Note: the PDK is modified. The flow below ran on IHP SG13G2 with a modified .lib file, in which the cells' delays, pin capacitances and power were randomly rescaled. The results are therefore not those of the original IHP SG13G2. The other PDK files (.lef, .gds, wire RC) are unchanged.

### config.mk
export PLATFORM = ihp-sg13g2
export DESIGN_NAME = store_monitor_flat
export DESIGN_NICKNAME = d
export VERILOG_FILES = /design/src/rtl/store_monitor_if.sv /design/src/rtl/store_monitor.sv /design/src/flat_wrapper.sv
export SDC_FILE = /design/constraint.sdc
export NUM_CORES = 1
export LEC_CHECK = 0
export BUFFER_PORTS_ARGS = -buffer_cell sg13g2_buf_2
export CORE_ASPECT_RATIO = 0.8
export CORE_UTILIZATION = 42
export CTS_CLUSTER_DIAMETER = 60
export DETAILED_ROUTE_END_ITERATION = 12
export LIB_FILES = /design/modified/sg13g2_stdcell_typ_1p20V_25C.lib
export PLACE_DENSITY = 0.84
export SYNTH_ARGS = -nofsm -noshare
export SYNTH_HDL_FRONTEND = slang
export SYNTH_SLANG_ARGS = --single-unit
### constraint.sdc
create_clock -name clk -period 1.26 [get_ports clk]
set_input_delay 0.378 -clock clk [delete_from_list [all_inputs] [get_ports clk]]
set_output_delay 0.378 -clock clk [all_outputs]
set_load 0.01 [all_outputs]
### src/rtl/store_monitor_if.sv
// Store-monitor bus: core store strobe, log read port and verdict status.
// The core/host side drives through master, the monitor answers through slave.
interface store_monitor_if;
    logic        MemWrite;
    logic [31:0] DataAdr;
    logic [31:0] WriteData;
    logic        rd_en;
    logic        rd_valid;
    logic [31:0] rd_adr;
    logic [31:0] rd_data;
    logic        rd_empty;
    logic        overflow;
    logic [15:0] store_count;
    logic        pass;
    logic        fail;
    logic        timeout;
    logic        done;

    modport master (
        output MemWrite, DataAdr, WriteData, rd_en,
        input  rd_valid, rd_adr, rd_data, rd_empty, overflow,
        input  store_count, pass, fail, timeout, done
    );

    modport slave (
        input  MemWrite, DataAdr, WriteData, rd_en,
        output rd_valid, rd_adr, rd_data, rd_empty, overflow,
        output store_count, pass, fail, timeout, done
    );
endinterface

### src/rtl/store_monitor.sv
// Data-bus store monitor: pass/fail/timeout verdict on the core's store stream.
// Define STORE_MON_LOG_EN to build the store log FIFO and overflow flag.
module store_monitor #(
    parameter logic [31:0] PASS_ADDR    = 32'd100,
    parameter logic [31:0] PASS_DATA    = 32'd25,
    parameter logic [31:0] SCRATCH_ADDR = 32'd96,
    parameter int          DEPTH        = 8,
    parameter int          TIMEOUT      = 1024
) (
    input logic           clk,
    input logic           reset,
    store_monitor_if.slave bus
);
    localparam logic [1:0] RUN  = 2'd0;
    localparam logic [1:0] PASS = 2'd1;
    localparam logic [1:0] FAIL = 2'd2;
    localparam logic [1:0] TMO  = 2'd3;

    localparam int CW = $clog2(TIMEOUT + 1);
    localparam logic [CW-1:0] LAST_CYC = CW'(TIMEOUT - 1);

    logic [1:0]    state;
    logic [1:0]    stateNext;
    logic [CW-1:0] cycCnt;
    logic [15:0]   storeCount;
    logic          isRun;
    logic          storeSeen;
    logic          passHit;
    logic          failHit;
    logic          tmoHit;

    assign isRun     = (state == RUN);
    assign storeSeen = isRun && bus.MemWrite;
    assign passHit   = storeSeen && (bus.DataAdr == PASS_ADDR)
                     && (bus.WriteData == PASS_DATA);
    assign failHit   = storeSeen && !passHit
                     && (bus.DataAdr != SCRATCH_ADDR);
    // A verdict store on the last RUN cycle beats the timeout.
    assign tmoHit    = isRun && (cycCnt == LAST_CYC)
                     && !passHit && !failHit;

    always_comb begin
        stateNext = state;
        unique case (1'b1)
            passHit: stateNext = PASS;
            failHit: stateNext = FAIL;
            tmoHit:  stateNext = TMO;
            default: stateNext = state;
        endcase
    end

    always_ff @(posedge clk or negedge reset) begin
        if (!reset) begin
            state      <= RUN;
            cycCnt     <= '0;
            storeCount <= '0;
        end else begin
            state <= stateNext;
            if (isRun)
                cycCnt <= cycCnt + CW'(1);
            if (storeSeen && storeCount != 16'hFFFF)
                storeCount <= storeCount + 16'd1;
        end
    end

    assign bus.store_count = storeCount;
    assign bus.pass        = (state == PASS);
    assign bus.fail        = (state == FAIL);
    assign bus.timeout     = (state == TMO);
    assign bus.done        = (state != RUN);

`ifdef STORE_MON_LOG_EN
    localparam int AW = $clog2(DEPTH);
    localparam int PW = AW + 1;

    logic [63:0]   mem [DEPTH];
    logic [PW-1:0] wrPtr;
    logic [PW-1:0] rdPtr;
    logic          empty;
    logic          full;
    logic          pop;
    logic          doPush;
    logic          rdValid;
    logic [31:0]   rdAdr;
    logic [31:0]   rdData;
    logic          ovf;

    assign empty  = (wrPtr == rdPtr);
    assign full   = (wrPtr[AW] != rdPtr[AW])
                  && (wrPtr[AW-1:0] == rdPtr[AW-1:0]);
    assign pop    = bus.rd_en && !empty;
    // A pop frees the slot the push lands in on the same edge.
    assign doPush = storeSeen && (!full || pop);

    always_ff @(posedge clk or negedge reset) begin
        if (!reset) begin
            for (int i = 0; i < DEPTH; i++)
                mem[i] <= '0;
            wrPtr   <= '0;
            rdPtr   <= '0;
            rdValid <= 1'b0;
            rdAdr   <= '0;
            rdData  <= '0;
            ovf     <= 1'b0;
        end else begin
            rdValid <= pop;
            if (pop) begin
                {rdAdr, rdData} <= mem[rdPtr[AW-1:0]];
                rdPtr <= rdPtr + PW'(1);
            end
            if (doPush) begin
                mem[wrPtr[AW-1:0]] <= {bus.DataAdr, bus.WriteData};
                wrPtr <= wrPtr + PW'(1);
            end
            if (storeSeen && !doPush)
                ovf <= 1'b1;
        end
    end

    assign bus.rd_valid = rdValid;
    assign bus.rd_adr   = rdAdr;
    assign bus.rd_data  = rdData;
    assign bus.rd_empty = empty;
    assign bus.overflow = ovf;
`else
    logic unusedRdEn;
    assign unusedRdEn   = bus.rd_en;
    assign bus.rd_valid = 1'b0;
    assign bus.rd_adr   = '0;
    assign bus.rd_data  = '0;
    assign bus.rd_empty = 1'b1;
    assign bus.overflow = 1'b0;
`endif
endmodule

### src/flat_wrapper.sv
// flat-port wrapper written by rule: the top's interface ports become plain ports
module store_monitor_flat 
#(
    parameter logic [31:0] PASS_ADDR    = 32'd100,
    parameter logic [31:0] PASS_DATA    = 32'd25,
    parameter logic [31:0] SCRATCH_ADDR = 32'd96,
    parameter int          DEPTH        = 8,
    parameter int          TIMEOUT      = 1024
)
  (clk, reset, bus_MemWrite, bus_DataAdr, bus_WriteData, bus_rd_en, bus_rd_valid, bus_rd_adr, bus_rd_data, bus_rd_empty, bus_overflow, bus_store_count, bus_pass, bus_fail, bus_timeout, bus_done);
  store_monitor_if bus_i ();
  input logic clk;
  input logic reset;
  input wire logic [$bits(bus_i.MemWrite)-1:0] bus_MemWrite;
  input wire logic [$bits(bus_i.DataAdr)-1:0] bus_DataAdr;
  input wire logic [$bits(bus_i.WriteData)-1:0] bus_WriteData;
  input wire logic [$bits(bus_i.rd_en)-1:0] bus_rd_en;
  output wire logic [$bits(bus_i.rd_valid)-1:0] bus_rd_valid;
  output wire logic [$bits(bus_i.rd_adr)-1:0] bus_rd_adr;
  output wire logic [$bits(bus_i.rd_data)-1:0] bus_rd_data;
  output wire logic [$bits(bus_i.rd_empty)-1:0] bus_rd_empty;
  output wire logic [$bits(bus_i.overflow)-1:0] bus_overflow;
  output wire logic [$bits(bus_i.store_count)-1:0] bus_store_count;
  output wire logic [$bits(bus_i.pass)-1:0] bus_pass;
  output wire logic [$bits(bus_i.fail)-1:0] bus_fail;
  output wire logic [$bits(bus_i.timeout)-1:0] bus_timeout;
  output wire logic [$bits(bus_i.done)-1:0] bus_done;
  assign bus_i.MemWrite = bus_MemWrite;
  assign bus_i.DataAdr = bus_DataAdr;
  assign bus_i.WriteData = bus_WriteData;
  assign bus_i.rd_en = bus_rd_en;
  assign bus_rd_valid = bus_i.rd_valid;
  assign bus_rd_adr = bus_i.rd_adr;
  assign bus_rd_data = bus_i.rd_data;
  assign bus_rd_empty = bus_i.rd_empty;
  assign bus_overflow = bus_i.overflow;
  assign bus_store_count = bus_i.store_count;
  assign bus_pass = bus_i.pass;
  assign bus_fail = bus_i.fail;
  assign bus_timeout = bus_i.timeout;
  assign bus_done = bus_i.done;
  store_monitor #(.PASS_ADDR(PASS_ADDR), .PASS_DATA(PASS_DATA), .SCRATCH_ADDR(SCRATCH_ADDR), .DEPTH(DEPTH), .TIMEOUT(TIMEOUT)) u_core (.clk(clk), .reset(reset), .bus(bus_i));
endmodule
### ihp-sg13g2_excerpts/config.mk
# From ihp-sg13g2/config.mk (excerpt)
# The design's config.mk overrides what is set with ?=.
export DONT_USE_CELLS += \
sg13g2_lgcp_1 \
sg13g2_sighold \
sg13g2_slgcp_1 \
sg13g2_dfrbp_2
export CORE_MARGIN ?= 17.5
export PLACE_DENSITY ?= 0.65
export MIN_ROUTING_LAYER    ?= Metal2
export MAX_ROUTING_LAYER    ?= Metal5
### ihp-sg13g2_excerpts/tech.lef
# From ihp-sg13g2/lef/sg13g2_tech.lef (excerpt)
LAYER Metal1
  TYPE ROUTING ;
  DIRECTION HORIZONTAL ;
  PITCH 0.42 ;
  WIDTH 0.16 ;
END Metal1
LAYER Metal2
  TYPE ROUTING ;
  DIRECTION VERTICAL ;
  PITCH 0.48 ;
  WIDTH 0.20 ;
END Metal2
LAYER Metal3
  TYPE ROUTING ;
  DIRECTION HORIZONTAL ;
  PITCH 0.42 ;
  WIDTH 0.20 ;
END Metal3
LAYER Metal4
  TYPE ROUTING ;
  DIRECTION VERTICAL ;
  PITCH 0.48 ;
  WIDTH 0.20 ;
END Metal4
LAYER Metal5
  TYPE ROUTING ;
  DIRECTION HORIZONTAL ;
  PITCH 0.42 ;
  WIDTH 0.20 ;
END Metal5
# From ihp-sg13g2/lef/sg13g2_stdcell.lef (excerpt)
SITE CoreSite
  CLASS CORE ;
  SIZE 0.48 BY 3.78 ;
END CoreSite
### ihp-sg13g2_excerpts/setRC.tcl
# From ihp-sg13g2/setRC.tcl (excerpt)
# Resistance in kohm and capacitance in pF, per um of wire. Final timing uses extracted values instead.
set_layer_rc -layer Metal2 -resistance 2.53519E-03 -capacitance 1.69121E-04
set_layer_rc -layer Metal3 -resistance 1.54329E-03 -capacitance 1.82832E-04
set_layer_rc -layer Metal4 -resistance 6.31424E-04 -capacitance 1.66454E-04
set_layer_rc -layer Metal5 -resistance 6.84051E-04 -capacitance 8.57431E-05
set_wire_rc -signal -resistance 2.07259E-03 -capacitance 1.73072E-04
set_wire_rc -clock -resistance 2.48603E-03 -capacitance 1.44812E-04
### ihp-sg13g2_excerpts/modified/cells.lib
/* Modified .lib (not the original IHP SG13G2 values) */
/* Excerpt of the modified library that the flow read. It holds, for a selection of cell families,
   the type with the most total area after synthesis of run 1. It also covers part of the worst
   setup path after layout of run 1. Some of that path's arcs have their delay table, with only the
   index points near the path's slews and loads. Of an arc's conditions, only those that set its
   delay on the path are kept. Further tables are examples, with their first few index points only.
   Everything else is left out. */
/* /design/modified/sg13g2_stdcell_typ_1p20V_25C.lib (modified) */
library (sg13g2_stdcell_typ_1p20V_25C) {
  delay_model : table_lookup;
  capacitive_load_unit (1,pf);
  leakage_power_unit : "1pW";
  time_unit : "1ns";
  voltage_unit : "1V";
  nom_voltage : 1.2;
  power_lut_template (POWER_7x7ds1) {
    variable_1 : input_transition_time;
    variable_2 : total_output_net_capacitance;
  }
  lu_table_template (TIMING_DELAY_7x7ds1) {
    variable_1 : input_net_transition;
    variable_2 : total_output_net_capacitance;
  }
  power_lut_template (passive_POWER_7x1ds1) {
    variable_1 : input_transition_time;
  }
  cell (sg13g2_a221oi_1) {
    area : 14.5152;
    cell_leakage_power : 202.056;
    pin (Y) {
      direction : "output";
      function : "!((A1*A2)+(B1*B2)+C1)";
      timing () {
        related_pin : "A1";
        timing_sense : negative_unate;
        timing_type : combinational;
        cell_rise (TIMING_DELAY_7x7ds1) {
          index_1 ("0.0186, 0.0966, 0.174");
          index_2 ("0.001, 0.0234, 0.039");
          values ( \
            "0.0768888, 0.221292, 0.320343", \
            "0.0972986, 0.243216, 0.342513", \
            "0.111464, 0.259742, 0.35925" \
          );
        }
      }
    }
    pin (A1) {
      direction : "input";
      capacitance : 0.00269956;
    }
    pin (A2) {
      direction : "input";
      capacitance : 0.00273225;
    }
    pin (B1) {
      direction : "input";
      capacitance : 0.00266132;
    }
    pin (B2) {
      direction : "input";
      capacitance : 0.00274874;
    }
    pin (C1) {
      direction : "input";
      capacitance : 0.00259887;
    }
  }
  cell (sg13g2_and4_1) {
    area : 14.5152;
    cell_leakage_power : 133.68;
    pin (X) {
      direction : "output";
      function : "(A*B*C*D)";
      timing () {
        related_pin : "A";
        timing_sense : positive_unate;
        timing_type : combinational;
        cell_rise (TIMING_DELAY_7x7ds1) {
          index_1 ("0.0186, 0.0966, 0.174");
          index_2 ("0.001, 0.0234, 0.039");
          values ( \
            "0.0989912, 0.171086, 0.21073", \
            "0.125158, 0.197849, 0.237423", \
            "0.14653, 0.220019, 0.259856" \
          );
        }
      }
    }
    pin (A) {
      direction : "input";
      capacitance : 0.00189582;
    }
    pin (B) {
      direction : "input";
      capacitance : 0.00199663;
    }
    pin (C) {
      direction : "input";
      capacitance : 0.00199295;
    }
    pin (D) {
      direction : "input";
      capacitance : 0.00199932;
    }
  }
  cell (sg13g2_buf_1) {
    area : 7.2576;
    cell_leakage_power : 105.904;
    pin (X) {
      direction : "output";
      function : "A";
      timing () {
        related_pin : "A";
        timing_sense : positive_unate;
        timing_type : combinational;
        cell_rise (TIMING_DELAY_7x7ds1) {
          index_1 ("0.0186, 0.0966, 0.174");
          index_2 ("0.001, 0.0234, 0.039");
          values ( \
            "0.053677, 0.12454, 0.171602", \
            "0.0896122, 0.161166, 0.208305", \
            "0.112091, 0.184441, 0.23149" \
          );
        }
      }
      internal_power () {
        related_pin : "A";
        rise_power (POWER_7x7ds1) {
          index_1 ("0.0186, 0.0966");
          index_2 ("0.001, 0.0234, 0.039");
          values ( \
            "0.0044001, 0.0047158, 0.0047077", \
            "0.00419115, 0.00444991, 0.00450905" \
          );
        }
      }
    }
    pin (A) {
      direction : "input";
      capacitance : 0.00178808;
    }
  }
  cell (sg13g2_dfrbpq_1) {
    area : 48.9888;
    cell_leakage_power : 633.04;
    pin (Q) {
      direction : "output";
      function : "IQ";
      timing () {
        related_pin : "CLK";
        timing_sense : non_unate;
        timing_type : rising_edge;
        cell_rise (TIMING_DELAY_7x7ds1) {
          index_1 ("0.0186, 0.0966, 0.174");
          index_2 ("0.001, 0.0234");
          values ( \
            "0.107855, 0.152874", \
            "0.133779, 0.179194", \
            "0.151491, 0.196822" \
          );
        }
      }
    }
    pin (CLK) {
      direction : "input";
      capacitance : 0.00249271;
      internal_power () {
        rise_power (passive_POWER_7x1ds1) {
          index_1 ("0.0186, 0.0966");
          values ( \
            "0.0152446, 0.0147115" \
          );
        }
      }
    }
    pin (D) {
      direction : "input";
      capacitance : 0.00127766;
    }
    pin (RESET_B) {
      direction : "input";
      capacitance : 0.00457799;
    }
    ff (IQ,IQN) {
      clear : "RESET_B'";
      clocked_on : "CLK";
      next_state : "D";
    }
  }
  cell (sg13g2_inv_1) {
    area : 5.4432;
    cell_leakage_power : 48.5125;
    pin (Y) {
      direction : "output";
      function : "!(A)";
      timing () {
        related_pin : "A";
        timing_sense : negative_unate;
        timing_type : combinational;
        cell_rise (TIMING_DELAY_7x7ds1) {
          index_1 ("0.0186, 0.0966");
          index_2 ("0.001, 0.0234");
          values ( \
            "0.0187139, 0.0772562", \
            "0.0362484, 0.115915" \
          );
        }
      }
    }
    pin (A) {
      direction : "input";
      capacitance : 0.00301082;
    }
  }
  cell (sg13g2_mux2_1) {
    area : 18.144;
    cell_leakage_power : 194.608;
    pin (X) {
      direction : "output";
      function : "(!S*A0)+(S*A1)";
      timing () {
        related_pin : "S";
        timing_sense : negative_unate;
        timing_type : combinational;
        when : "(A0 * !A1)";
        cell_rise (TIMING_DELAY_7x7ds1) {
          index_1 ("0.0966, 0.174");
          index_2 ("0.001, 0.0234");
          values ( \
            "0.17417, 0.255305", \
            "0.1984, 0.279505" \
          );
        }
      }
    }
    pin (A0) {
      direction : "input";
      capacitance : 0.00189077;
    }
    pin (A1) {
      direction : "input";
      capacitance : 0.00196153;
    }
    pin (S) {
      direction : "input";
      capacitance : 0.00343421;
    }
  }
  cell (sg13g2_nand2_1) {
    area : 7.2576;
    cell_leakage_power : 91.8075;
    pin (Y) {
      direction : "output";
      function : "!(A*B)";
    }
    pin (A) {
      direction : "input";
      capacitance : 0.00216445;
    }
    pin (B) {
      direction : "input";
      capacitance : 0.00223359;
    }
  }
  cell (sg13g2_nand3_1) {
    area : 9.072;
    pin (Y) {
      direction : "output";
      function : "!(A*B*C)";
      timing () {
        related_pin : "C";
        timing_sense : negative_unate;
        timing_type : combinational;
        cell_fall (TIMING_DELAY_7x7ds1) {
          index_1 ("0.0966, 0.174, 0.3294");
          index_2 ("0.001, 0.0234");
          values ( \
            "0.0895243, 0.241664", \
            "0.10788, 0.270198", \
            "0.133109, 0.319063" \
          );
        }
      }
    }
    pin (A) {
      direction : "input";
      capacitance : 0.00215983;
    }
    pin (B) {
      direction : "input";
      capacitance : 0.00225712;
    }
    pin (C) {
      direction : "input";
      capacitance : 0.00223438;
    }
  }
  cell (sg13g2_nand4_1) {
    area : 10.8864;
    pin (Y) {
      direction : "output";
      function : "!(A*B*C*D)";
      timing () {
        related_pin : "D";
        timing_sense : negative_unate;
        timing_type : combinational;
        cell_fall (TIMING_DELAY_7x7ds1) {
          index_1 ("0.0186, 0.0966");
          index_2 ("0.001, 0.0234");
          values ( \
            "0.0895928, 0.281761", \
            "0.117498, 0.313184" \
          );
        }
      }
    }
    pin (A) {
      direction : "input";
      capacitance : 0.00215327;
    }
    pin (B) {
      direction : "input";
      capacitance : 0.00225775;
    }
    pin (C) {
      direction : "input";
      capacitance : 0.0022718;
    }
    pin (D) {
      direction : "input";
      capacitance : 0.00224951;
    }
  }
  cell (sg13g2_nor4_1) {
    area : 10.8864;
    cell_leakage_power : 102.755;
    pin (Y) {
      direction : "output";
      function : "!(A+B+C+D)";
    }
    pin (A) {
      direction : "input";
      capacitance : 0.00304648;
    }
    pin (B) {
      direction : "input";
      capacitance : 0.00306306;
    }
    pin (C) {
      direction : "input";
      capacitance : 0.00303178;
    }
    pin (D) {
      direction : "input";
      capacitance : 0.00288924;
    }
  }
  cell (sg13g2_nor4_2) {
    area : 21.7728;
    pin (Y) {
      direction : "output";
      function : "!(A+B+C+D)";
      timing () {
        related_pin : "C";
        timing_sense : negative_unate;
        timing_type : combinational;
        cell_rise (TIMING_DELAY_7x7ds1) {
          index_1 ("0.174, 0.3294");
          index_2 ("0.001, 0.0468");
          values ( \
            "0.0943776, 0.30018", \
            "0.110813, 0.335614" \
          );
        }
      }
    }
    pin (A) {
      direction : "input";
      capacitance : 0.00587406;
    }
    pin (B) {
      direction : "input";
      capacitance : 0.0058315;
    }
    pin (C) {
      direction : "input";
      capacitance : 0.0057855;
    }
    pin (D) {
      direction : "input";
      capacitance : 0.00564465;
    }
  }
  cell (sg13g2_o21ai_1) {
    area : 9.072;
    cell_leakage_power : 200.091;
    pin (Y) {
      direction : "output";
      function : "!((A1+A2)*B1)";
      timing () {
        related_pin : "A1";
        timing_sense : negative_unate;
        timing_type : combinational;
        cell_rise (TIMING_DELAY_7x7ds1) {
          index_1 ("0.0186, 0.0966");
          index_2 ("0.001, 0.0234");
          values ( \
            "0.078873, 0.26388", \
            "0.112511, 0.302118" \
          );
        }
      }
    }
    pin (A1) {
      direction : "input";
      capacitance : 0.00306811;
    }
    pin (A2) {
      direction : "input";
      capacitance : 0.00303995;
    }
    pin (B1) {
      direction : "input";
      capacitance : 0.00292076;
    }
  }
  cell (sg13g2_or4_1) {
    area : 14.5152;
    cell_leakage_power : 107.975;
    pin (X) {
      direction : "output";
      function : "(A+B+C+D)";
      timing () {
        related_pin : "A";
        timing_sense : positive_unate;
        timing_type : combinational;
        cell_rise (TIMING_DELAY_7x7ds1) {
          index_1 ("0.0186, 0.0966, 0.174");
          index_2 ("0.001, 0.0234");
          values ( \
            "0.047285, 0.0960337", \
            "0.077441, 0.126083", \
            "0.0982793, 0.147785" \
          );
        }
      }
    }
    pin (A) {
      direction : "input";
      capacitance : 0.00183737;
    }
    pin (B) {
      direction : "input";
      capacitance : 0.00177298;
    }
    pin (C) {
      direction : "input";
      capacitance : 0.00174972;
    }
    pin (D) {
      direction : "input";
      capacitance : 0.00169143;
    }
  }
  cell (sg13g2_tiehi) {
    area : 7.2576;
    cell_leakage_power : 52.8402;
    pin (L_HI) {
      direction : "output";
      function : "1";
    }
  }
  cell (sg13g2_xnor2_1) {
    area : 14.5152;
    cell_leakage_power : 210.348;
    pin (Y) {
      direction : "output";
      function : "!(A^B)";
      timing () {
        related_pin : "A";
        timing_sense : non_unate;
        timing_type : combinational;
        cell_rise (TIMING_DELAY_7x7ds1) {
          index_1 ("0.0186, 0.0966");
          index_2 ("0.001, 0.0234, 0.039");
          values ( \
            "0.0397092, 0.136083, 0.201733", \
            "0.0598146, 0.159566, 0.225482" \
          );
        }
      }
      internal_power () {
        related_pin : "B";
        rise_power (POWER_7x7ds1) {
          index_1 ("0.0186, 0.0966, 0.174");
          index_2 ("0.001, 0.0234");
          values ( \
            "0.00747738, 0.0074463", \
            "0.00716042, 0.00730861", \
            "0.00716567, 0.00732172" \
          );
        }
      }
    }
    pin (A) {
      direction : "input";
      capacitance : 0.00483474;
    }
    pin (B) {
      direction : "input";
      capacitance : 0.00437595;
    }
  }
}
# results with the modified .lib
* Cells and area after synthesis of run 1, for the excerpt's cell types
** Instances and area
- dfrbpq_1 :: count 29, area of all instances 1420.7 um2
- buf_1 :: count 67, area of all instances 486.3 um2
- xnor2_1 :: count 14, area of all instances 203.2 um2
- nor4_1 :: count 15, area of all instances 163.3 um2
- nand2_1 :: count 16, area of all instances 116.1 um2
- nand4_1 :: count 9, area of all instances 98.0 um2
- inv_1 :: count 12, area of all instances 65.3 um2
- and4_1 :: count 4, area of all instances 58.1 um2
- mux2_1 :: count 3, area of all instances 54.4 um2
- nand3_1 :: count 6, area of all instances 54.4 um2
- o21ai_1 :: count 4, area of all instances 36.3 um2
- or4_1 :: count 2, area of all instances 29.0 um2
- nor4_2 :: count 1, area of all instances 21.8 um2
- a221oi_1 :: count 1, area of all instances 14.5 um2
- tiehi :: count 1, area of all instances 7.3 um2
- types not in the excerpt (13) :: count 38, area of all instances 381.0 um2
- total :: count 222, area of all instances 3209.7 um2

* Slew, load and delay along the final worst setup path of run 1
Loads are pin plus wire capacitance. Wire resistance can move a delay away from a plain table lookup.
** Launch
- Kind :: register -> register
- Clock arrival at the launching flip-flop :: 0.2164 ns
** Arcs
- dfrbpq_1 :: pins CLK to Q, edge in and out rise to rise, wire delay to the input 0.0000 ns, input transition 0.0370 ns, fanout 4, load 0.0195 pF, cell delay 0.1511 ns, output arrival 0.3675 ns
- nand4_1 :: pins D to Y, edge in and out rise to fall, wire delay to the input 0.0002 ns, input transition 0.0599 ns, fanout 3, load 0.0158 pF, cell delay 0.2324 ns, output arrival 0.6001 ns
- nor4_2 :: pins C to Y, edge in and out fall to rise, wire delay to the input 0.0003 ns, input transition 0.2182 ns, fanout 2, load 0.0071 pF, cell delay 0.1273 ns, output arrival 0.7277 ns
- buf_1 :: pins A to X, edge in and out rise to rise, wire delay to the input 0.0001 ns, input transition 0.1003 ns, fanout 5, load 0.0230 pF, cell delay 0.1608 ns, output arrival 0.8886 ns
- nand3_1 :: pins C to Y, edge in and out rise to fall, wire delay to the input 0.0003 ns, input transition 0.1087 ns, fanout 1, load 0.0073 pF, cell delay 0.1358 ns, output arrival 1.0247 ns
- mux2_1 :: pins S to X, edge in and out fall to rise, wire delay to the input 0.0001 ns, input transition 0.0967 ns, fanout 1, load 0.0041 pF, cell delay 0.1854 ns, output arrival 1.2101 ns
** End of the path
- Data arrival time :: 1.2102 ns
- Data required time :: 1.3948 ns
- Slack :: 0.1846 ns

# results with the modified .lib
==> flow_metrics.tcl, run 1 <==
set metrics [dict create \
    clk_path_buf_depth 2 \
    die-area_sq_um 15000 \
    grt_pass1_wl_mm 11.3 \
    maxCapViolCount 0 \
    cp.arrival_ps 1210 \
    p_leak_nw 205 \
    ff2ff_setup_slack_ps 180 \
    synth-seq-cells 29 \
    final_common_cell "buf_2" \
    syn_inst 222 \
    grt_max_degree 9 \
    synth_cell_types 28 \
    core_area_sq_um 7370 \
    worst_pin_slew_ps 348 \
    final_cell_mix "86 x buf_2, 66 x tielo, 29 x dfrbpq_1" \
    synthMuxAreaShare_pct 1.70 \
    syn_area_sq_um 3210 \
    area.growth.synth_to_final_pct 30.9 \
    min_period_over_period_pct 85.4 \
    drv_fanout 0 \
    setup.worst_path.start_class "flip-flop" \
    top_layer "Metal4" \
    clkTransAtPathRegs_ps 40 \
    dp.cells 313 \
    hold_end "u_core.cycCnt[5]" \
    die_w_microns 133 \
    cts_tree "built" \
    fin_skew_ps 4.63 \
    vias 1560 \
    setup_viol 0 \
    tap_cells 0 \
    r2r-end "u_core.bus.store_count[11]" \
    postSynthAreaPerCell_sq_um 14.5 \
    grt-ovfl-total 0 \
    reg2reg_from "u_core.bus.store_count[3]" \
    synth_comb_area_leader "simple AND/OR/NAND/NOR gates" \
    drt-metal2-wl_mm 4.77 \
    drv_slew 0 \
    hp-start "u_core.cycCnt[5]" \
    hold_slack_ps 185 \
    drc 0 \
    stdcell_count 325 \
    firstDrtPassIters 5 \
    synthXorXnorAreaFrac_pct 9.95 \
    clk_latency_ps 220 \
    hpwl_mm 7.03 \
    layout-drive-gt1-share_pct 31.4 \
    ir_drop_v 0.00377 \
    fmax_ghz 0.930 \
    place_congestion 0.546 \
    relSlewSlack_pct 86.1 \
    numCtsBuffers 9 \
    dr_wl_metal4_microns 199 \
    critPathKind "flip-flop to flip-flop" \
    ys_warn_count 1 \
    antennaDiodeCount 0 \
    cts.sinks 29 \
    drt_iter0_markers 91 \
    antenna_found_initial 0 \
    portBuffers 86 \
    status "finished, final reports clean" \
    grt_pass1_vias 1634 \
    crit_path_max_fanout 5 \
    globalRouteTotalUtil_pct 6.88 \
    worstSetupEndpointType "flip-flop" \
    nets 392 \
    fp.dieH_microns 113 \
    vias_per_cell 4.80 \
    wl_per_cell_microns 24.3 \
    ctsHoldBuffers 0 \
    cts.repair.resized 0 \
    fp-row-count 20 \
    postLayoutCoreUtil_pct 57.0 \
    rsz0062_at_grt "no" \
    synth_compound_area_share_pct 2.26 \
    ios 155 \
    postCtsSetupRepairBufs 0 \
    hold_viol 0 \
    yosys.area_share.simple_pct 24.0 \
    powerDensity_nw_per_um2 540 \
    required_ps 1390 \
    start_util_pct 43.6 \
    period_minus_slack_ps 1080 \
    timing.setup.tns_ps 0 \
    reg2reg_depth 5 \
    power_mw 2.27 \
    synth_seq_area_share_pct 44.3 \
    cts_root_buffer "buf_4" \
    hold_path.class "flip-flop to flip-flop" \
    antenna_left 0 \
    drt_wl_total_mm 7.91 \
    hold_depth 1 \
    htree_num_levels 3 \
    wl_metal3_mm 2.94 \
]
[how the worst max path moves through the flow]
stage                               start  slack [ps]                    endpoint
2_1_floorplan                bus_MemWrite         180  u_core.bus.store_count[14]
3_3_place_gp              bus_DataAdr[16]          90             u_core.state[0]
3_5_place_dp              bus_DataAdr[19]          60             u_core.state[0]
4_1_cts         u_core.bus.store_count[3]         190  u_core.bus.store_count[14]
5_1_grt        u_core.bus.store_count[14]          80   u_core.bus.store_count[5]
6_report        u_core.bus.store_count[3]         180  u_core.bus.store_count[11]
[cells in the mapped netlist]
cell type / n / share of area (%)
buf_1: 67 / 15
dfrbpq_1: 29 / 44
nand2_1: 16 / 3.6
nor4_1: 15 / 5.1
xnor2_1: 14 / 6.3
inv_1: 12 / 2.0
nor2_1: 11 / 2.5
nand4_1: 9 / 3.1
xor2_1: 8 / 3.6
nor3_1: 7 / 2.0
nand3_1: 6 / 1.7
and4_1: 4 / 1.8
o21ai_1: 4 / 1.1
mux2_1: 3 / 1.7
nor2b_1: 3 / 0.85
or4_1: 2 / 0.90
a21o_1: 1 / 0.40
a21oi_1: 1 / 0.28
a221oi_1: 1 / 0.45
and2_1: 1 / 0.28
and3_1: 1 / 0.40
inv_2: 1 / 0.23
nand2b_1: 1 / 0.28
nor3_2: 1 / 0.51
nor4_2: 1 / 0.68
or2_2: 1 / 0.34
tiehi: 1 / 0.23
tielo: 1 / 0.23
[critical path, stage by stage, from the launching register on]
cell	delay, ps
dfrbpq_1	150
nand4_1	230
nor4_2	130
buf_1	160
nand3_1	140
mux2_1	190
[power breakdown]
part / switching, mW / total, mW / internal [mW]
clock network: 0.190 / 0.456 / 0.265
registers: 0.00000000106 / 1.69 / 1.69
logic: 0.0798 / 0.124 / 0.0445
[area by class of cell]
type	instances	area (sq um)
fill	412	3170
sequential	29	1420
multi-input combinational	111	1220
timing repair buffer	93	831
tie	67	486
clock buffer	12	174
inverter	13	72.6
[state kept, by name (all words and copies together), names as in the netlist]
signal,flops
u_core.cycCnt,11
u_core.bus.store_count,16
u_core.state,2
[kinds of logic (layout without fill, tap and decap cells)]
logic type,after synthesis,count (layout)
other,2,67
XOR/XNOR,22,22
multiplexers,3,3
AO/OA/AOI/OAI,7,7
AND/OR/NAND/NOR,79,79
flip-flops,29,29
buffers and inverters,80,118
[through the flow]
stage                     setup WS (ps)  area (sq um)
after global routing               81.2          4200
after detailed placement           57.3          4030
final                               185          4200
after global placement             85.1          4030
after floorplan                     178          3680
after CTS                           194          4200
[layer usage]
layer   vias to the layer above  GRT usage, %
Metal1                      846             -
Metal2                      674          19.3
Metal3                       40          9.56
Metal4                        0             0
Metal5                        -             0
Note: power is estimated with default switching activity, not from simulation.
==> run 2, diff against run 1 <==
Settings changed: ABC_AREA set to 1, CORE_UTILIZATION 42 to 44, PLACE_DENSITY 0.84 to 0.85.
# results with the modified .lib
==> run 2 against run 1 <==
Compared with the run above: worst hold slack improved by 9.3 ps; final area rose by 7.1%; die area rose by 3.1%; area after synthesis rose by 9.3%; via count rose by 11%; critical endpoint is now u_core.bus.store_count[12]; combinational power barely moved; clock power rose by 4%; utilization rose by 2.9 points; largest power group unchanged; sequential power barely moved; power rose by 0.76%; highest routed layer unchanged.
==> flow_metrics.tcl, run 2 <==
set metrics [dict create \
    status "finished, final reports clean" \
    fillCellCount 419 \
    htree_num_levels 3 \
    drv_fanout 0 \
    rsz0062_at_grt "no" \
    cts.sinks 29 \
    drv_slew 0 \
    endpoint "u_core.bus.store_count[12]" \
    relSlewSlack_pct 91.2 \
    place_congestion 0.538 \
    grt_pass1_vias 1796 \
    vias_per_cell 4.64 \
    antenna_found_initial 0 \
    min_period_over_period_pct 92.8 \
    crit_start "u_core.bus.store_count[0]" \
    fp.dieH_microns 115 \
    nets 440 \
    cts_tree "built" \
    synth_seq_area_share_pct 40.5 \
    critPathKind "flip-flop to flip-flop" \
    final_cell_mix "88 x buf_2, 66 x tielo, 47 x nor2_1" \
    synth_cell_types 28 \
    slowest_stage "nand3_1" \
    reg2reg_from "u_core.bus.store_count[0]" \
    synthMuxAreaShare_pct 0 \
    postLayoutCoreUtil_pct 59.9 \
    clk_latency_ps 230 \
    synth_largest_area_cell "dfrbpq_1" \
    synth-seq-cells 29 \
    ctsHoldBuffers 0 \
    worstPathCellList "nand2_2 -> nor4_2 -> nand3_1 -> nor4_2 -> nand3_1 -> buf_1 -> xnor2_1 -> nor3_1 -> nor2_1" \
    synth_comb_area_leader "simple AND/OR/NAND/NOR gates" \
    postSynthAreaPerCell_sq_um 13.2 \
    vias 1729 \
    reg2reg_depth 9 \
    synth.top_cell.area_share_pct 40.5 \
    tap_cells 0 \
    largest_reg_flops 16 \
    numCtsBuffers 9 \
    fmax_ghz 0.855 \
    required_ps 1410 \
    antenna_left 0 \
    crit_path_max_fanout 4 \
    start_util_pct 46.7 \
    p_leak_nw 196 \
    hpwl_mm 7.66 \
    globalRouteTotalUtil_pct 7.51 \
    ff2ff_setup_slack_ps 90 \
    synthXorXnorAreaFrac_pct 7.45 \
    synth_common_cells "67 x buf_1, 47 x nor2_1, 29 x dfrbpq_1, 23 x inv_1" \
    final_common_cell "buf_2" \
    synth_flop_cell "dfrbpq_1" \
    drc 0 \
    die_w_microns 135 \
    fin_skew_ps 5.07 \
    layout-drive-gt1-share_pct 29.0 \
    timing.setup.tns_ps 0 \
    clkTransAtPathRegs_ps 40 \
    r2r-end "u_core.bus.store_count[12]" \
    drt_iter0_markers 138 \
    syn_inst 265 \
    synth_area_leaders "dfrbpq_1 40%, buf_1 14%, nor2_1 9.7%, xnor2_1 5.0%, nor4_1 4.0%" \
    post-synth-top-count-cell "buf_1" \
    ys_warn_count 1 \
    grt_pass1_wl_mm 12.5 \
    area.growth.synth_to_final_pct 28.2 \
    worstSetupEndpointType "flip-flop" \
    synth_compound_area_share_pct 3.57 \
    cp.arrival_ps 1320 \
    slowest_delay_ps 180 \
    worst_pin_slew_ps 221 \
    firstDrtPassIters 4 \
    core_area_sq_um 7510 \
    dr_wl_metal4_microns 246 \
    fp-row-count 20 \
    clk_path_buf_depth 2 \
    drt-metal2-wl_mm 5.64 \
    period_minus_slack_ps 1170 \
    setup_viol 0 \
    ios 155 \
    hold_viol 0 \
    wl_per_cell_microns 23.1 \
    drt_wl_total_mm 8.62 \
    wl_metal3_mm 2.74 \
    die-area_sq_um 15500 \
    yosys.area_share.simple_pct 28.5 \
    maxCapViolCount 0 \
    powerDensity_nw_per_um2 508 \
    portBuffers 86 \
    grt_max_degree 9 \
    antennaDiodeCount 0 \
    cts_root_buffer "buf_4" \
    grt-ovfl-total 0 \
    ir_drop_v 0.00378 \
    setup.worst_path.start_class "flip-flop" \
    syn_area_sq_um 3510 \
    hold_path.class "flip-flop to flip-flop" \
]
## run 2: changes by cell type after synthesis, moves of 6 or more
cell / change
nand4_1: -8
nand2_1: -8
nor3_1: +6
nor2_1: +36
inv_1: +11
a21oi_1: +10
## run 2: logic make-up (layout without fill, tap and decap cells)
family / after synthesis / in the layout
XOR/XNOR: 18 / 18
flip-flops: 29 / 29
AND/OR/NAND/NOR: 109 / 109
buffers and inverters: 94 / 137
AO/OA/AOI/OAI: 13 / 13
other: 2 / 67
## run 2: layout make-up
class | instances | area [sq um] | area share [%]
Clock buffer | 12 | 174 | 3.87
Tie cell | 67 | 486 | 10.8
Timing Repair Buffer | 102 | 907 | 20.2
Multi-Input combinational cell | 140 | 1390 | 30.8
Inverter | 23 | 125 | 2.78
Sequential cell | 29 | 1420 | 31.6
## run 2: through the flow
step           total power [mW]  area [sq um]  hold WS (ps)  setup slack (ps)  instances
6_report                   2.29          4500           194              91.1        373
2_1_floorplan              1.79          3980           170              69.4        330
3_3_place_gp               1.82          4310           180              86.0        360
4_1_cts                    2.30          4480           195              74.1        372
5_1_grt                    2.37          4500           199              2.97        373
3_5_place_dp               1.82          4310           184              49.8        360
## run 2: metal layers
metal,track usage (%),vias up,part of all wire (%)
Metal1,-,961,-
Metal2,22.5,726,65
Metal3,9.36,42,32
Metal4,0,0,2.9
Metal5,0,-,0
## run 2: critical path: cells and delay by family (launching register included)
family	cells	cell delay, ps
xor+xnor	1	80
buf+inv	1	160
flops	1	150
simple gates	7	700
## run 2: how the worst min path moves through the flow
| stage | from | endpoint | slack [ps] | cells after the start |
|---|---|---|---|---|
| floorplan | u_core.cycCnt[7] | u_core.cycCnt[7] | 170 | 1 |
| global placement | u_core.cycCnt[7] | u_core.cycCnt[7] | 180 | 1 |
| detailed placement | u_core.cycCnt[8] | u_core.cycCnt[8] | 180 | 1 |
| CTS | u_core.cycCnt[8] | u_core.cycCnt[8] | 190 | 1 |
| global route | u_core.cycCnt[8] | u_core.cycCnt[8] | 200 | 1 |
| finish | u_core.cycCnt[8] | u_core.cycCnt[8] | 190 | 1 |
## run 2: power by group
group | switching (mW) | internal [mW]
Combinational | 0.0809 | 0.0456
Sequential | 0 | 1.69
Clock | 0.206 | 0.266
Total | 0.287 | 2.00
## run 2: timing repair
action / 4_1_cts / 5_1_grt
endpoints found under the setup margin: 0 / 13
setup buffers: 0 / 1
resized for setup: 0 / 3
==> run 3, diff against run 2 <==
Settings changed: GPL_TIMING_DRIVEN set to 0.
# results with the modified .lib
==> run 3 against run 2 <==
Compared with the run above: clock power up 1%; worst hold slack worse by 9.3 ps; maximum frequency down 3.2%; final area grew 17%.
==> flow_metrics.tcl, run 3 (synthesized netlist as in run 2, its figures left out) <==
set metrics [dict create \
    start_util_pct 46.7 \
    setup_viol 0 \
    final_cell_mix "94 x buf_1, 87 x buf_2, 66 x tielo" \
    grt-ovfl-total 0 \
    clk_latency_ps 230 \
    fmax_ghz 0.828 \
    powerDensity_nw_per_um2 442 \
    setup.worst_path.start_class "flip-flop" \
    die_w_microns 135 \
    cts.sinks 29 \
    crit_start "u_core.bus.store_count[0]" \
    clk_path_buf_depth 2 \
    use_metal4_pct 0.345 \
    stdcell_count 458 \
    grt_max_degree 9 \
    min_period_over_period_pct 95.8 \
    drv_slew 0 \
    numCtsBuffers 9 \
    power_frac_comb_pct 7.0 \
    worst_slack_ps 52.7 \
    core_area_sq_um 7510 \
    required_ps 1410 \
    nets 525 \
    postLayoutCoreUtil_pct 70.1 \
    dp.cells 424 \
    antenna_left 0 \
    drt_iter0_markers 124 \
    period_minus_slack_ps 1210 \
    seq_power_share_pct 72.5 \
    relSlewSlack_pct 90.0 \
    status "finished, final reports clean" \
    tap_cells 0 \
    clkPwrFrac_pct 20.5 \
    ff2ff_setup_slack_ps 50 \
    hold_viol 0 \
    hp-start "u_core.cycCnt[7]" \
    globalRouteTotalUtil_pct 8.29 \
    antennaDiodeCount 0 \
    internal-power_mw 2.03 \
    p_sw_mw 0.304 \
    layout-drive-gt1-share_pct 27.1 \
    switching_share_pct 13.1 \
    fp.dieH_microns 115 \
    cp.arrival_ps 1350 \
    worst_pin_slew_ps 251 \
    dp_slack_ps -302 \
    area.growth.synth_to_final_pct 50.1 \
    cts_root_buffer "buf_4" \
    vias_per_cell 4.38 \
    wl_per_cell_microns 21.0 \
    firstDrtPassIters 4 \
    grt_pass1_vias 1975 \
    largest_reg_flops 16 \
    critPathKind "flip-flop to flip-flop" \
    antenna_found_initial 0 \
    drv_fanout 0 \
    crit_path_max_fanout 4 \
    p_leak_nw 161 \
    final_common_cell "buf_1" \
    ios 155 \
    ir_drop_v 0.00537 \
    top_usage_layer "Metal2" \
    maxCapViolCount 0 \
    drt_wl_total_mm 9.63 \
    ctsHoldBuffers 0 \
    hold_path.class "flip-flop to flip-flop" \
    metal3_usage_pct 10.1 \
    die-area_sq_um 15500 \
    grt_pass1_wl_mm 13.7 \
    worstSetupEndpointType "flip-flop" \
    hpwl_mm 8.01 \
    clkTransAtPathRegs_ps 40 \
    drc 0 \
    place_congestion 0.539 \
    metal2_usage_pct 24.8 \
    vias 2007 \
    reg2reg_from "u_core.bus.store_count[0]" \
    cts_tree "built" \
    fp-row-count 20 \
    rsz0062_at_grt "yes" \
    htree_num_levels 3 \
    fin_skew_ps 5.58 \
    portBuffers 86 \
]
-- run 3: cell count changes in the layout (fill, tap and decap cells not counted), sizes merged --
cell	before	now
buf	114	199
-- run 3: critical path, cell delays in order (launching register included) --
cell	delay, ps
dfrbpq_2	140
nand2_2	60
nor4_2	110
nand3_1	140
nor4_2	100
nand3_1	90
buf_4	110
nor3_2	80
a21oi_2	60
buf_8	90
buf_1	80
nor2_1	40
nor2_1	20
-- run 3: area by class of cell --
cell class	count	area (sq um)
sequential	29	1430
timing repair buffer	116	1080
fill	407	2240
tie	67	486
inverter	23	127
multi-input combinational	140	1410
clock buffer	12	174
buffer	71	562
-- run 3: path summary, 6_finish.rpt --
| path | to | depth (start not counted) |
|---|---|---|
| min in group asynchronous | u_core.cycCnt[3] | 2 |
| setup / recovery | u_core.bus.store_count[6] | 12 |
| setup reg to reg | u_core.bus.store_count[6] | 12 |
| max in group asynchronous | u_core.cycCnt[7] | 4 |
| hold reg to reg | u_core.cycCnt[7] | 1 |
| hold / removal | u_core.cycCnt[7] | 1 |
-- run 3: per-stage QoR --
step	area (sq um)	hold WS (ps)	TNS, ps	power (mW)
detailed placement	4820	179	-3130	1.85
global route	5270	197	-192	2.41
CTS	5130	189	0	2.33
finish	5270	185	0	2.33
floorplan	3980	170	0	1.79
global placement	4760	179	-573	1.85
-- run 3: power groups by stage --
| stage | clock (mW) | sequential, mW | combinational, mW |
|---|---|---|---|
| 5_1_grt | 0.540 | 1.69 | 0.185 |
| 4_1_cts | 0.492 | 1.69 | 0.147 |
| 2_1_floorplan | 0 | 1.71 | 0.0767 |
| 3_5_place_dp | 0 | 1.71 | 0.146 |
| 6_report | 0.478 | 1.69 | 0.162 |
| 3_3_place_gp | 0 | 1.71 | 0.140 |
-- run 3: timing repair --
item,4_1_cts,5_1_grt
setup buffers,14,10
resized for setup,9,12
pin swaps,7,14
endpoints found under the setup margin,14,17
-- run 3: metal layers --
| metal | wire length [microns] | part of all wire [%] |
|---|---|---|
| Metal2 | 6340 | 66 |
| Metal4 | 235 | 2.4 |
| Metal5 | 0 | 0 |
| Metal3 | 3060 | 32 |
